The PDK used here is ASAP7 with modified .lib files: the timing, capacitance and power values were changed, while the .lef, .gds and wire RC files are unchanged. All results below are for the modified .lib, and differ from what the original PDK gives.

`src/rtl/stripe_ctrl12_pkg.sv`:
```
// Shared types and constants for the stripe_ctrl12 two-lane byte striping controller.
package stripe_ctrl12_pkg;

  typedef enum logic [1:0] {
    IDLE  = 2'd0,
    X1    = 2'd1,
    X2    = 2'd2,
    DRAIN = 2'd3
  } state_t;

  localparam logic LANE0 = 1'b0;
  localparam logic LANE1 = 1'b1;

  localparam int unsigned DATA_W_DEF = 8;
  localparam int unsigned DEPTH_DEF  = 4;

endpackage

```
`src/rtl/stripe_ctrl12_lane_fifo.sv`:
```
// lane_fifo: per-lane FIFO with a combinational head read and wrap-bit full/empty pointers.
import stripe_ctrl12_pkg::*;

module lane_fifo #(
  parameter int unsigned DATA_W = DATA_W_DEF,
  parameter int unsigned DEPTH  = DEPTH_DEF
) (
  input  logic              clk,
  input  logic              reset,
  input  logic              push,
  input  logic              pop,
  input  logic [DATA_W-1:0] din,
  output logic              full,
  output logic              empty,
  output logic [DATA_W-1:0] head
);

  localparam int unsigned AW = $clog2(DEPTH);
  localparam logic [AW:0] PTR_ONE = {{AW{1'b0}}, 1'b1};

  logic [AW:0]       wr_ptr_q, wr_ptr_d;
  logic [AW:0]       rd_ptr_q, rd_ptr_d;
  logic [DATA_W-1:0] mem_q [DEPTH];
  logic [DATA_W-1:0] mem_d [DEPTH];
  logic              push_en, pop_en;

  always_comb begin
    empty = (wr_ptr_q == rd_ptr_q);
    full  = (wr_ptr_q[AW] != rd_ptr_q[AW]) && (wr_ptr_q[AW-1:0] == rd_ptr_q[AW-1:0]);
    head  = mem_q[rd_ptr_q[AW-1:0]];
  end

  // A full FIFO refuses the push even if the head is popped in the same cycle.
  always_comb begin
    push_en  = push && !full;
    pop_en   = pop && !empty;
    wr_ptr_d = wr_ptr_q;
    rd_ptr_d = rd_ptr_q;
    mem_d    = mem_q;
    if (push_en) begin
      mem_d[wr_ptr_q[AW-1:0]] = din;
      wr_ptr_d                = wr_ptr_q + PTR_ONE;
    end
    if (pop_en) begin
      rd_ptr_d = rd_ptr_q + PTR_ONE;
    end
  end

  always_ff @(posedge clk) begin
    if (reset) begin
      wr_ptr_q <= '0;
      rd_ptr_q <= '0;
    end else begin
      wr_ptr_q <= wr_ptr_d;
      rd_ptr_q <= rd_ptr_d;
    end
  end

  always_ff @(posedge clk) begin
    mem_q <= mem_d;
  end

endmodule

```
`src/rtl/stripe_ctrl12.sv`:
```
// Byte striping controller: X1 feeds lane 0, X2 alternates lanes 0/1; mode change drains both lanes.
// Optional STRIPE_CTRL12_STATS_EN adds saturating per-lane push counters cnt0/cnt1.
import stripe_ctrl12_pkg::*;

module stripe_ctrl12 #(
  parameter int unsigned DATA_W = DATA_W_DEF,
  parameter int unsigned DEPTH  = DEPTH_DEF
) (
  input  logic              clk,
  input  logic              reset,
  input  logic [DATA_W-1:0] in,
  input  logic              valid,
  output logic              ready,
  input  logic              mode_x2,
  output logic [DATA_W-1:0] out0,
  output logic [DATA_W-1:0] out1,
  output logic [1:0]        valid_out,
  input  logic [1:0]        pop
`ifdef STRIPE_CTRL12_STATS_EN
  ,
  output logic [15:0]       cnt0,
  output logic [15:0]       cnt1
`endif
);

  state_t state_q, state_d;
  logic   sel_q, sel_d;
  logic   push0, push1;
  logic   full0, full1, empty0, empty1;

  always_comb begin
    state_d = state_q;
    sel_d   = sel_q;
    ready   = 1'b0;
    push0   = 1'b0;
    push1   = 1'b0;
    unique case (state_q)
      IDLE: begin
        sel_d   = LANE0;
        state_d = mode_x2 ? X2 : X1;
      end
      X1: begin
        ready = !full0;
        push0 = valid && !full0;
        if (mode_x2) state_d = DRAIN;
      end
      X2: begin
        ready = (sel_q == LANE1) ? !full1 : !full0;
        // sel only advances on an actual transfer
        if (valid && ready) begin
          if (sel_q == LANE1) push1 = 1'b1;
          else                push0 = 1'b1;
          sel_d = ~sel_q;
        end
        if (!mode_x2) state_d = DRAIN;
      end
      DRAIN: begin
        if (empty0 && empty1) state_d = IDLE;
      end
      default: state_d = IDLE;
    endcase
  end

  always_ff @(posedge clk) begin
    if (reset) begin
      state_q <= IDLE;
      sel_q   <= LANE0;
    end else begin
      state_q <= state_d;
      sel_q   <= sel_d;
    end
  end

  lane_fifo #(.DATA_W(DATA_W), .DEPTH(DEPTH)) u_lane0 (
    .clk   (clk),
    .reset (reset),
    .push  (push0),
    .pop   (pop[0]),
    .din   (in),
    .full  (full0),
    .empty (empty0),
    .head  (out0)
  );

  lane_fifo #(.DATA_W(DATA_W), .DEPTH(DEPTH)) u_lane1 (
    .clk   (clk),
    .reset (reset),
    .push  (push1),
    .pop   (pop[1]),
    .din   (in),
    .full  (full1),
    .empty (empty1),
    .head  (out1)
  );

  always_comb valid_out = {!empty1, !empty0};

`ifdef STRIPE_CTRL12_STATS_EN
  logic [15:0] cnt0_q, cnt0_d, cnt1_q, cnt1_d;

  always_comb begin
    cnt0_d = cnt0_q;
    cnt1_d = cnt1_q;
    if (push0 && (cnt0_q != '1)) cnt0_d = cnt0_q + 16'd1;
    if (push1 && (cnt1_q != '1)) cnt1_d = cnt1_q + 16'd1;
  end

  always_ff @(posedge clk) begin
    if (reset) begin
      cnt0_q <= '0;
      cnt1_q <= '0;
    end else begin
      cnt0_q <= cnt0_d;
      cnt1_q <= cnt1_d;
    end
  end

  always_comb begin
    cnt0 = cnt0_q;
    cnt1 = cnt1_q;
  end
`endif

endmodule
```
`config.mk`:
```
export PLATFORM = asap7
export DESIGN_NAME = stripe_ctrl12
export DESIGN_NICKNAME = d
export VERILOG_FILES = /design/src/rtl/stripe_ctrl12_pkg.sv /design/src/rtl/stripe_ctrl12_lane_fifo.sv /design/src/rtl/stripe_ctrl12.sv
export SDC_FILE = /design/constraint.sdc
export NUM_CORES = 1
export LEC_CHECK = 0
export ABC_AREA = 1
export BUFFER_PORTS_ARGS = -buffer_cell BUFx2_ASAP7_75t_R
export CELL_PAD_IN_SITES_DETAIL_PLACEMENT = 2
export CELL_PAD_IN_SITES_GLOBAL_PLACEMENT = 2
export CORE_MARGIN = 1.5
export CORE_UTILIZATION = 35
export CORNER = WC
export CTS_BUF_LIST = BUFx16f_ASAP7_75t_R
export CTS_CLUSTER_SIZE = 10
export DETAILED_ROUTE_END_ITERATION = 6
export PLACE_DENSITY = 0.79
export SYNTH_ARGS = -nofsm -noshare
export SYNTH_HDL_FRONTEND = slang
export SYNTH_SLANG_ARGS = --single-unit
export WC_NLDM_LIB_FILES = /design/modified/asap7sc7p5t_AO_RVT_SS_nldm_211120.lib /design/modified/asap7sc7p5t_INVBUF_RVT_SS_nldm_220122.lib /design/modified/asap7sc7p5t_OA_RVT_SS_nldm_211120.lib /design/modified/asap7sc7p5t_SIMPLE_RVT_SS_nldm_211120.lib /design/modified/asap7sc7p5t_SEQ_RVT_SS_nldm_220123.lib
```
`constraint.sdc`:
```
# times in ps, capacitances in fF
create_clock -name clk -period 515 [get_ports clk]
set_clock_uncertainty 15 [all_clocks]
set_input_delay 51.5 -clock clk [delete_from_list [all_inputs] [get_ports clk]]
set_output_delay 51.5 -clock clk [all_outputs]
set_load 2 [all_outputs]
```
`asap7_excerpts/config.mk`:
```
# Excerpt of asap7/config.mk
# The design's config.mk overrides what is set with ?=.
export DONT_USE_CELLS          = *x1p*_ASAP7* *xp*_ASAP7*
export DONT_USE_CELLS          += SDF* ICG*
export IO_PLACER_H             ?= M4
export IO_PLACER_V             ?= M5
export MIN_ROUTING_LAYER       ?= M2
export MIN_CLK_ROUTING_LAYER   ?= M4
export MAX_ROUTING_LAYER       ?= M7
```
`asap7_excerpts/tech.lef`:
```
# Excerpt of asap7/lef/asap7_tech_1x_201209.lef
LAYER M2
  TYPE ROUTING ;
  DIRECTION HORIZONTAL ;
  WIDTH 0.018 ;
  PITCH 0.045 0.036 ;
END M2
LAYER M3
  TYPE ROUTING ;
  DIRECTION VERTICAL ;
  PITCH 0.036 ;
  WIDTH 0.018 ;
END M3
LAYER M4
  TYPE ROUTING ;
  DIRECTION HORIZONTAL ;
  PITCH 0.048 ;
  WIDTH 0.024 ;
END M4
LAYER M5
  TYPE ROUTING ;
  DIRECTION VERTICAL ;
  PITCH 0.048 ;
  WIDTH 0.024 ;
END M5
LAYER M6
  TYPE ROUTING ;
  DIRECTION HORIZONTAL ;
  PITCH 0.064 ;
  WIDTH 0.032 ;
END M6
LAYER M7
  TYPE ROUTING ;
  DIRECTION VERTICAL ;
  PITCH 0.064 ;
  WIDTH 0.032 ;
  TYPE ROUTING ;
  DIRECTION VERTICAL ;
END M7
# Excerpt of asap7/lef/asap7sc7p5t_28_R_1x_220121a.lef
SITE asap7sc7p5t
  CLASS CORE ;
  SIZE 0.054 BY 0.270 ;
END asap7sc7p5t
```
`asap7_excerpts/setRC.tcl`:
```
# Excerpt of asap7/setRC.tcl
# kohm/um and fF/um, for estimates until the routed wires are extracted.
set_layer_rc -layer M2 -resistance 4.62311E-02 -capacitance 1.84542E-01
set_layer_rc -layer M3 -resistance 3.63251E-02 -capacitance 1.53955E-01
set_layer_rc -layer M4 -resistance 2.03083E-02 -capacitance 1.89434E-01
set_layer_rc -layer M5 -resistance 1.93005E-02 -capacitance 1.71593E-01
set_layer_rc -layer M6 -resistance 1.18619E-02 -capacitance 1.76146E-01
set_layer_rc -layer M7 -resistance 1.25311E-02 -capacitance 1.47030E-01
set_wire_rc -signal -resistance 3.23151E-02 -capacitance 1.73323E-01
set_wire_rc -clock -resistance 5.13971E-02 -capacitance 1.44549E-01
```
`asap7_excerpts/modified/cells.lib`:
```
/* modified .lib (not the original values) */
/* Excerpt of the modified library that the flow read. It holds, for a selection of cell families,
   the type with the most total area after synthesis. It also covers part of the worst setup path
   after synthesis. Some of that path's arcs have their delay table, with only the index points near
   the path's slews and loads. Of an arc's conditions, only those that set its delay on the path are
   kept. The other tables are samples, cut to their first index points. All files have the units and
   conditions of the first. Other cells, attributes and tables are omitted. */
/* /design/modified/asap7sc7p5t_AO_RVT_SS_nldm_211120.lib (modified) */
library (asap7sc7p5t_AO_RVT_SS_nldm_211120) {
  delay_model : table_lookup;
  capacitive_load_unit (1,ff);
  leakage_power_unit : "1pW";
  time_unit : "1ps";
  voltage_unit : "1V";
  input_threshold_pct_fall : 50;
  input_threshold_pct_rise : 50;
  nom_voltage : 0.63;
  output_threshold_pct_fall : 50;
  output_threshold_pct_rise : 50;
  slew_lower_threshold_pct_fall : 10;
  slew_lower_threshold_pct_rise : 10;
  slew_upper_threshold_pct_fall : 90;
  slew_upper_threshold_pct_rise : 90;
  lu_table_template (delay_template_7x7_x1) {
    variable_1 : input_net_transition;
    variable_2 : total_output_net_capacitance;
  }
  cell (AO21x1_ASAP7_75t_R) {
    area : 0.08748;
    leakage_power () {
      value : 3574.08;
    }
    pin (Y) {
      direction : output;
      function : "(A1 * A2) + (B)";
      max_capacitance : 46.08;
      timing () {
        related_pin : "A1";
        timing_sense : positive_unate;
        timing_type : combinational;
        cell_rise (delay_template_7x7_x1) {
          index_1 ("5, 10");
          index_2 ("0.72, 1.44, 2.88");
          values ( \
            "29.4365, 35.7004, 47.2409", \
            "30.9428, 37.2104, 48.7493" \
          );
        }
      }
    }
    pin (A1) {
      direction : input;
      capacitance : 0.529941;
      rise_capacitance : 0.529941;
      fall_capacitance : 0.522272;
    }
    pin (A2) {
      direction : input;
      capacitance : 0.5441;
      rise_capacitance : 0.543854;
      fall_capacitance : 0.5441;
    }
    pin (B) {
      direction : input;
      capacitance : 0.545015;
      rise_capacitance : 0.541101;
      fall_capacitance : 0.545015;
    }
  }
}
/* /design/modified/asap7sc7p5t_INVBUF_RVT_SS_nldm_220122.lib (modified) */
library (asap7sc7p5t_INVBUF_RVT_SS_nldm_211120) {
  lu_table_template (delay_template_7x7_x1) {
    variable_1 : input_net_transition;
    variable_2 : total_output_net_capacitance;
  }
  cell (BUFx12f_ASAP7_75t_R) {
    area : 0.26244;
    leakage_power () {
      value : 15049.5;
    }
    pin (Y) {
      direction : output;
      function : "A";
      max_capacitance : 368.64;
    }
    pin (A) {
      direction : input;
      capacitance : 2.26282;
      rise_capacitance : 2.26282;
      fall_capacitance : 2.26181;
    }
  }
  cell (BUFx6f_ASAP7_75t_R) {
    area : 0.1458;
    pin (Y) {
      direction : output;
      function : "A";
      max_capacitance : 184.32;
      timing () {
        related_pin : "A";
        timing_sense : positive_unate;
        timing_type : combinational;
        cell_fall (delay_template_7x7_x1) {
          index_1 ("40, 80, 160");
          index_2 ("5.76, 11.52, 23.04");
          values ( \
            "62.5539, 71.5395, 87.4747", \
            "79.1749, 88.6966, 104.999", \
            "101.175, 111.358, 128.316" \
          );
        }
      }
    }
    pin (A) {
      direction : input;
      capacitance : 1.16401;
      rise_capacitance : 1.16401;
      fall_capacitance : 1.16274;
    }
  }
  cell (INVx1_ASAP7_75t_R) {
    area : 0.04374;
    leakage_power () {
      value : 806.16;
    }
    pin (Y) {
      direction : output;
      function : "!A";
      max_capacitance : 46.08;
      timing () {
        related_pin : "A";
        timing_sense : negative_unate;
        timing_type : combinational;
        cell_rise (delay_template_7x7_x1) {
          index_1 ("5, 10, 20");
          index_2 ("0.72, 1.44");
          values ( \
            "8.84307, 13.0147", \
            "10.4179, 14.6183", \
            "13.5369, 17.8256" \
          );
        }
      }
    }
    pin (A) {
      direction : input;
      capacitance : 0.416712;
      rise_capacitance : 0.416712;
      fall_capacitance : 0.416241;
    }
  }
}
/* /design/modified/asap7sc7p5t_OA_RVT_SS_nldm_211120.lib (modified) */
library (asap7sc7p5t_OA_RVT_SS_nldm_211120) {
  lu_table_template (delay_template_7x7_x1) {
    variable_1 : input_net_transition;
    variable_2 : total_output_net_capacitance;
  }
  power_lut_template (power_template_7x7_x1) {
    variable_1 : input_transition_time;
    variable_2 : total_output_net_capacitance;
  }
  cell (OAI21x1_ASAP7_75t_R) {
    area : 0.11664;
    leakage_power () {
      value : 3722.96;
    }
    pin (Y) {
      direction : output;
      function : "(!A1 * !A2) + (!B)";
      max_capacitance : 46.08;
      timing () {
        related_pin : "A2";
        timing_sense : negative_unate;
        timing_type : combinational;
        cell_fall (delay_template_7x7_x1) {
          index_1 ("20, 40");
          index_2 ("2.88, 5.76");
          values ( \
            "22.8149, 34.5596", \
            "27.7022, 39.5749" \
          );
        }
      }
      internal_power () {
        related_pin : "B";
        when : "(!A1 * A2)";
        rise_power (power_template_7x7_x1) {
          index_1 ("5, 10");
          index_2 ("0.72, 1.44, 2.88");
          values ( \
            "0.242091, 0.24512, 0.247778", \
            "0.237788, 0.24081, 0.245096" \
          );
        }
      }
    }
    pin (A1) {
      direction : input;
      capacitance : 1.13106;
      rise_capacitance : 1.13106;
      fall_capacitance : 1.12033;
    }
    pin (A2) {
      direction : input;
      capacitance : 0.961804;
      rise_capacitance : 0.961804;
      fall_capacitance : 0.959749;
    }
    pin (B) {
      direction : input;
      capacitance : 1.28432;
      rise_capacitance : 1.2833;
      fall_capacitance : 1.28432;
    }
  }
}
/* /design/modified/asap7sc7p5t_SIMPLE_RVT_SS_nldm_211120.lib (modified) */
library (asap7sc7p5t_SIMPLE_RVT_SS_nldm_211120) {
  lu_table_template (delay_template_7x7_x1) {
    variable_1 : input_net_transition;
    variable_2 : total_output_net_capacitance;
  }
  power_lut_template (power_template_7x7_x1) {
    variable_1 : input_transition_time;
    variable_2 : total_output_net_capacitance;
  }
  cell (AND3x1_ASAP7_75t_R) {
    area : 0.08748;
    leakage_power () {
      value : 2246.62;
    }
    pin (Y) {
      direction : output;
      function : "(A * B * C)";
      max_capacitance : 46.08;
      timing () {
        related_pin : "A";
        timing_sense : positive_unate;
        timing_type : combinational;
        cell_rise (delay_template_7x7_x1) {
          index_1 ("5, 10");
          index_2 ("0.72, 1.44, 2.88");
          values ( \
            "47.8972, 56.6104, 71.7266", \
            "49.7052, 58.3671, 73.5264" \
          );
        }
      }
    }
    pin (A) {
      direction : input;
      capacitance : 0.433448;
      rise_capacitance : 0.432166;
      fall_capacitance : 0.433448;
    }
    pin (B) {
      direction : input;
      capacitance : 0.403795;
      rise_capacitance : 0.403795;
      fall_capacitance : 0.396567;
    }
    pin (C) {
      direction : input;
      capacitance : 0.403171;
      rise_capacitance : 0.403171;
      fall_capacitance : 0.394547;
    }
  }
  cell (NAND2x1_ASAP7_75t_R) {
    area : 0.08748;
    pin (Y) {
      direction : output;
      function : "(!A) + (!B)";
      max_capacitance : 46.08;
      timing () {
        related_pin : "B";
        timing_sense : negative_unate;
        timing_type : combinational;
        cell_rise (delay_template_7x7_x1) {
          index_1 ("10, 20, 40");
          index_2 ("0.72, 1.44, 2.88");
          values ( \
            "14.2403, 19.2916, 28.9302", \
            "17.899, 22.7661, 32.5042", \
            "23.5676, 29.9755, 40.0069" \
          );
        }
      }
    }
    pin (A) {
      direction : input;
      capacitance : 0.693674;
      rise_capacitance : 0.693674;
      fall_capacitance : 0.669315;
    }
    pin (B) {
      direction : input;
      capacitance : 0.693333;
      rise_capacitance : 0.693264;
      fall_capacitance : 0.693333;
    }
  }
  cell (NAND3x1_ASAP7_75t_R) {
    area : 0.16038;
    leakage_power () {
      value : 2284.38;
    }
    pin (Y) {
      direction : output;
      function : "(!A) + (!B) + (!C)";
      max_capacitance : 46.08;
      internal_power () {
        related_pin : "C";
        rise_power (power_template_7x7_x1) {
          index_1 ("5, 10");
          index_2 ("0.72, 1.44, 2.88");
          values ( \
            "0.320547, 0.320849, 0.321088", \
            "0.317668, 0.31792, 0.318522" \
          );
        }
      }
    }
    pin (A) {
      direction : input;
      capacitance : 0.903975;
      rise_capacitance : 0.90315;
      fall_capacitance : 0.903975;
    }
    pin (B) {
      direction : input;
      capacitance : 0.878333;
      rise_capacitance : 0.878333;
      fall_capacitance : 0.845445;
    }
    pin (C) {
      direction : input;
      capacitance : 0.83946;
      rise_capacitance : 0.83946;
      fall_capacitance : 0.80013;
    }
  }
  cell (NOR2x1_ASAP7_75t_R) {
    area : 0.08748;
    leakage_power () {
      value : 1528.36;
    }
    pin (Y) {
      direction : output;
      function : "(!A * !B)";
      max_capacitance : 46.08;
      timing () {
        related_pin : "A";
        timing_sense : negative_unate;
        timing_type : combinational;
        cell_rise (delay_template_7x7_x1) {
          index_1 ("5, 10, 20");
          index_2 ("0.72, 1.44");
          values ( \
            "17.2914, 23.0576", \
            "19.3152, 25.1241", \
            "22.8187, 28.671" \
          );
        }
      }
    }
    pin (A) {
      direction : input;
      capacitance : 0.940205;
      rise_capacitance : 0.913092;
      fall_capacitance : 0.940205;
    }
    pin (B) {
      direction : input;
      capacitance : 0.955654;
      rise_capacitance : 0.955654;
      fall_capacitance : 0.953931;
    }
  }
  cell (OR3x1_ASAP7_75t_R) {
    area : 0.08748;
    leakage_power () {
      value : 1874.71;
    }
    pin (Y) {
      direction : output;
      function : "(A) + (B) + (C)";
      max_capacitance : 46.08;
      timing () {
        related_pin : "A";
        timing_sense : positive_unate;
        timing_type : combinational;
        cell_fall (delay_template_7x7_x1) {
          index_1 ("40, 80, 160");
          index_2 ("0.72, 1.44, 2.88");
          values ( \
            "43.4057, 48.2924, 56.3252", \
            "51.7867, 57.0854, 65.3", \
            "63.4373, 68.7108, 77.1574" \
          );
        }
      }
    }
    pin (A) {
      direction : input;
      capacitance : 0.538195;
      rise_capacitance : 0.538195;
      fall_capacitance : 0.53747;
    }
    pin (B) {
      direction : input;
      capacitance : 0.500685;
      rise_capacitance : 0.494223;
      fall_capacitance : 0.500685;
    }
    pin (C) {
      direction : input;
      capacitance : 0.501196;
      rise_capacitance : 0.49244;
      fall_capacitance : 0.501196;
    }
  }
  cell (XNOR2x1_ASAP7_75t_R) {
    area : 0.17496;
    pin (Y) {
      direction : output;
      function : "(A * B) + (!A * !B)";
      max_capacitance : 46.08;
      timing () {
        related_pin : "A";
        timing_sense : positive_unate;
        timing_type : combinational;
        when : "B";
        cell_fall (delay_template_7x7_x1) {
          index_1 ("80, 160");
          index_2 ("0.72, 1.44, 2.88");
          values ( \
            "46.5589, 50.388, 57.1851", \
            "58.3951, 62.4445, 69.6093" \
          );
        }
      }
    }
    pin (A) {
      direction : input;
      capacitance : 1.01696;
      rise_capacitance : 1.00824;
      fall_capacitance : 1.01696;
    }
    pin (B) {
      direction : input;
      capacitance : 1.0234;
      rise_capacitance : 1.0192;
      fall_capacitance : 1.0234;
    }
  }
  cell (XNOR2x2_ASAP7_75t_R) {
    area : 0.16038;
    leakage_power () {
      value : 3771.95;
    }
    pin (Y) {
      direction : output;
      function : "(A * B) + (!A * !B)";
      max_capacitance : 92.16;
    }
    pin (A) {
      direction : input;
      capacitance : 0.658599;
      rise_capacitance : 0.658005;
      fall_capacitance : 0.658599;
    }
    pin (B) {
      direction : input;
      capacitance : 0.626917;
      rise_capacitance : 0.626917;
      fall_capacitance : 0.564763;
    }
  }
}
/* /design/modified/asap7sc7p5t_SEQ_RVT_SS_nldm_220123.lib (modified) */
library (asap7sc7p5t_SEQ_RVT_SS_nldm_220123) {
  lu_table_template (delay_template_7x7) {
    variable_1 : input_net_transition;
    variable_2 : total_output_net_capacitance;
  }
  power_lut_template (passive_power_template_7x1) {
    variable_1 : input_transition_time;
  }
  cell (DFFHQNx1_ASAP7_75t_R) {
    area : 0.2916;
    leakage_power () {
      value : 5603.87;
    }
    pin (QN) {
      direction : output;
      function : "IQN";
      max_capacitance : 46.08;
      timing () {
        related_pin : "CLK";
        timing_sense : non_unate;
        timing_type : rising_edge;
        cell_fall (delay_template_7x7) {
          index_1 ("5, 10");
          index_2 ("2.88, 5.76");
          values ( \
            "141.817, 171.709", \
            "144.677, 174.578" \
          );
        }
      }
    }
    pin (CLK) {
      direction : input;
      capacitance : 0.433239;
      rise_capacitance : 0.43317;
      fall_capacitance : 0.433239;
      internal_power () {
        when : "(!D * !QN)";
        fall_power (passive_power_template_7x1) {
          index_1 ("5, 10");
          values ( \
            "0.487406, 0.485135" \
          );
        }
      }
    }
    pin (D) {
      direction : input;
      capacitance : 0.508984;
      rise_capacitance : 0.508984;
      fall_capacitance : 0.503097;
    }
    ff (IQN,IQNN) {
      clocked_on : "CLK";
      next_state : "!D";
    }
  }
}
```
Results with the modified .lib:
== Cells and area after synthesis, for the excerpt's cell types ==
{| class="wikitable"
|+ Cells by type
! cell type !! number !! area (um^2)
|-
| DFFHQNx1 || 79 || 23.036
|-
| NAND3x1 || 36 || 5.774
|-
| NAND2x1 || 64 || 5.599
|-
| OAI21x1 || 36 || 4.199
|-
| AO21x1 || 37 || 3.237
|-
| INVx1 || 68 || 2.974
|-
| NOR2x1 || 25 || 2.187
|-
| BUFx12f || 6 || 1.575
|-
| BUFx6f || 6 || 0.875
|-
| XNOR2x2 || 5 || 0.802
|-
| OR3x1 || 7 || 0.612
|-
| XNOR2x1 || 3 || 0.525
|-
| AND3x1 || 2 || 0.175
|-
| other types (13) || 126 || 14.915
|-
| all cells || 500 || 66.485
|}

== Worst setup path after synthesis, arc by arc ==
Ideal clock, no wire load.

* Path kind: register -> register
* Clock arrival at the launching flip-flop: 0.0 ps

{| class="wikitable"
|+ Arcs
! cell type !! pins !! edge in and out !! input slew (ps) !! load capacitance (fF) !! cell delay (ps) !! arrival at the output (ps)
|-
| DFFHQNx1 || CLK -> QN || rise -> fall || 0.0 || 4.56 || 156.4 || 156.4
|-
| XNOR2x1 || A -> Y || fall -> fall || 110.7 || 0.69 || 51.0 || 207.3
|-
| NAND2x1 || B -> Y || fall -> rise || 31.3 || 1.38 || 26.3 || 233.6
|-
| OAI21x1 || A2 -> Y || rise -> fall || 31.3 || 5.27 || 35.4 || 269.0
|-
| OR3x1 || A -> Y || fall -> fall || 56.9 || 0.61 || 46.2 || 315.2
|-
| BUFx3 || A -> Y || fall -> fall || 16.7 || 6.02 || 61.4 || 376.6
|-
| BUFx6f || A -> Y || fall -> fall || 43.6 || 6.52 || 65.2 || 441.8
|-
| NAND2x1 || B -> Y || fall -> rise || 30.5 || 0.58 || 19.8 || 461.6
|-
| OA21x2 || B -> Y || rise -> rise || 33.5 || 0.51 || 32.4 || 494.0
|}

* Arrival: 494.0 ps
* Data required time: 455.4 ps
* Setup slack: -38.6 ps

Results with the modified .lib:
==> key figures <==
Global route
  • Vias in the first global route: 4403
  • GRT overflow: 0
  • All-Layer GR Usage: ~6.5%
  • Largest net degree at the start of global routing: 33
  • First-pass GRT wire length: 2330 µm

Power and ir drop
  • PwrDens: around 6300 nW/µm²
  • Max VDD drop: around 1.8 mV
  • Leak Pwr: between 1500 and 2000 nW

CTS
  • Worst-Skew Late Latency: 113 ps
  • Total CTS buffers: 9
  • Root buffer cell: BUFx16f
  • Worst-path clk slew: approximately 27 ps
  • Clock Path Buffers: 2
  • H-tree level count: 3
  • Sink Count: 79
  • TritonCTS clock tree: built

Yosys
  • Net Count, Synth: 514
  • Most frequent cell after synthesis: DFFHQNx1
  • Synth area leaders: DFFHQNx1, NAND3x1, NAND2x1
  • Synthesized cell area: 66.5 µm²
  • Synth top cells by count: DFFHQNx1, INVx1, NAND2x1
  • Async S/R FF share, synth: 0%
  • Mean Syn Cell Area: 0.133 µm²
  • Distinct cell type count after synthesis: 26
  • Main combinational cell family by area after synthesis: simple AND/OR/NAND/NOR gates
  • Seq/Total Area, Yosys: between 30% and 40%
  • Ys Warns: 1
  • Post-synth top area share: 34.6%
  • Yosys reg bits: 79
  • Post-synthesis adder-cell area fraction: 0%
  • Ys flop type: DFFHQNx1
  • Simple-Gate Fraction of Synth Area: 30.4%
  • Post-synthesis compound-gate area fraction: a little over a fifth
  • Xor/xnor share of the synthesized area: 2.48%
  • Post-synth top area cell: DFFHQNx1
  • Synth Instances: 500

Status
  • Status: complete, but fails checks
  • Failing checks: negative hold slack, negative setup slack

Floorplan
  • IO Count: 33
  • Initial core utilization: 35.8%
  • Core area: 186 µm²
  • Chip width: 16.8 µm
  • Rows: 50
  • Die Ht: 16.8 µm
  • Die Footprint: ~280 µm²

Worst setup path
  • CP Capture Type: output port
  • Crit Path Max Fanout: 5
  • Worst r2r path cells: 10
  • Required @ worst endpoint: ~450 ps
  • Setup CP Type: flip-flop to output port
  • CP startpoint kind: flip-flop
  • Slowest CP cell: DFFHQNx2
  • CP peak stage delay: 182 ps
  • Arrival time at the worst endpoint: 570 ps
  • CP Cell Sequence: XNOR2x1 -> NAND2x1 -> OAI21x1 -> BUFx3 -> NAND2x2 -> AO22x2 -> BUFx6f

STA
  • Final Max Tran Viols: 0
  • FMAX: 1570 MHz
  • Setup ws final: -122 ps
  • TNS Setup: -7061 ps
  • Slew @ Worst Pin: 154 ps
  • Setup violations, final: 97
  • Final period util: 124%
  • Relative slew slack: 51.9%
  • Final min period: between 600 and 700 ps
  • Hold Violations, Final: 5
  • Hold WS: -2.63 ps
  • RSZ-0062 raised after global routing: yes

Place
  • GPL Wtd Cong: ~0.54
  • Placed Area: 71.0 µm²
  • Hpwl dp: 1030 µm
  • PortBufs: 32

Route
  • WL/cell: around 2.3 µm
  • Via count: 4363
  • Vias per cell: 6.43
  • Drc violations: 0
  • Wirelength, routed: roughly 1500 µm
  • 1st-iter DRT viols: 40
  • Drt first pass iters: 4
  • ANT nets after route: 0

Finish
  • Layout cell share with drive strength beyond 1: 39.4%
  • NumNets Final: 588
  • Number of antenna repair diodes: 0
  • Layout filler cell count: 1118
  • Area grow syn2layout: 20.1%
  • Finished layout cell area: 79.9 µm²

Worst hold path
  • Path category of the worst min-delay check: input port to flip-flop
  • Min-Delay Path Depth: 2

Flow run
  • Max-cap violations: 0
## worst max-delay path, delay by kind of cell, from the launching register on
family	cells	cell delay, ps
buffers and inverters	2	98
AND/OR/NAND/NOR	2	51
flip-flops	1	182
AO/OA/AOI/OAI	2	68
XOR/XNOR	1	58
## routing by layer
layer,global-route usage (%),wire [µm],part of all wire [%],vias to the layer above
M5,1.66,29,1.9,0
M7,0,0,0,-
M2,13.7,610,40,2478
M6,0,0,0,0
M4,1.40,64,4.2,27
M1,-,-,-,1739
M3,14.5,825,54,119
## power breakdown
part	total (mW)	internal [mW]	switching, mW
clock	0.166	0.103	0.0620
sequential	0.206	0.195	0.0103
combinational	0.134	0.0578	0.0749
## layout by cell type, fill, tap and decap left out
| master | instances |
|---|---|
| AND3x1 | 2 |
| AO21x1 | 37 |
| AO22x1 | 8 |
| AO22x2 | 1 |
| AO31x2 | 1 |
| AOI21x1 | 8 |
| BUFx12f | 1 |
| BUFx16f | 11 |
| BUFx2 | 53 |
| BUFx3 | 16 |
| BUFx4f | 1 |
| BUFx5 | 1 |
| BUFx6f | 21 |
| DFFHQNx1 | 77 |
| DFFHQNx2 | 2 |
| INVx1 | 60 |
| INVx11 | 1 |
| INVx2 | 10 |
| INVx3 | 2 |
| INVx4 | 3 |
| INVx6 | 1 |
| INVx8 | 1 |
| NAND2x1 | 53 |
| NAND2x2 | 47 |
| NAND3x1 | 35 |
| NAND3x2 | 2 |
| NOR2x1 | 21 |
| NOR2x2 | 4 |
| OA21x2 | 32 |
| OAI21x1 | 36 |
| OAI22x1 | 8 |
| OR2x2 | 3 |
| OR2x6 | 1 |
| OR3x1 | 3 |
| OR3x2 | 6 |
| XNOR2x1 | 3 |
| XNOR2x2 | 5 |
| XOR2x2 | 2 |
## logic make-up (layout without fill, tap and decap cells)
logic type             count (synthesis)  count (layout)
AO/OA/AOI/OAI                        131             131
flip-flops                            79              79
AND/OR/NAND/NOR                      175             177
XOR/XNOR                              10              10
buffers and inverters                105             182
## state kept, by name, summed over array words and instances, names as in the netlist
register          cells
sel_q                 1
state_q               2
u_lane0.mem_q        32
u_lane0.rd_ptr_q      3
u_lane0.wr_ptr_q      3
u_lane1.mem_q        32
u_lane1.rd_ptr_q      3
u_lane1.wr_ptr_q      3
## path summary, 6_finish.rpt
check / slack [ps] / to / from
setup / recovery: -122 / ready / u_lane0.rd_ptr_q[0]
hold / removal: -3 / u_lane1.rd_ptr_q[2] / reset
setup reg to reg: -106 / u_lane0.mem_q[19] / u_lane0.rd_ptr_q[0]
hold reg to reg: 102 / u_lane0.mem_q[12] / u_lane0.mem_q[12]
## metrics by stage
step                util [%]  power [mW]  setup slack, ps  hold WS, ps  cells
global route            43.0       0.521             -144         1.42    679
global placement        38.2       0.329            -24.5         87.4    630
floorplan                  -       0.310            -36.5         45.9    500
detailed placement      38.2       0.333            -25.9         90.9    630
finish                  43.0       0.506             -122        -2.63    679
CTS                     41.9       0.504             -123        0.861    667
## area by class of cell
type | count | area (µm²) | area share (%)
repair inverters | 2 | 0.262 | 0.329
clock inverters | 5 | 0.365 | 0.456
multi-input cells | 318 | 37.5 | 46.9
inverters | 71 | 3.44 | 4.31
repair buffers | 93 | 8.82 | 11.0
flip-flops and latches | 79 | 23.1 | 28.9
clock buffers | 11 | 3.53 | 4.42
well taps | 100 | 2.92 | 3.65
## what timing repair did
item,4_1_cts,5_1_grt
endpoints found under the setup margin,86,94
hold buffers,11,0
pin swaps,14,9
gates cloned,3,4
gates resized for setup,52,30
hold endpoints to repair,31,0
setup buffers,7,8
Power figures use the tool's default switching activity.
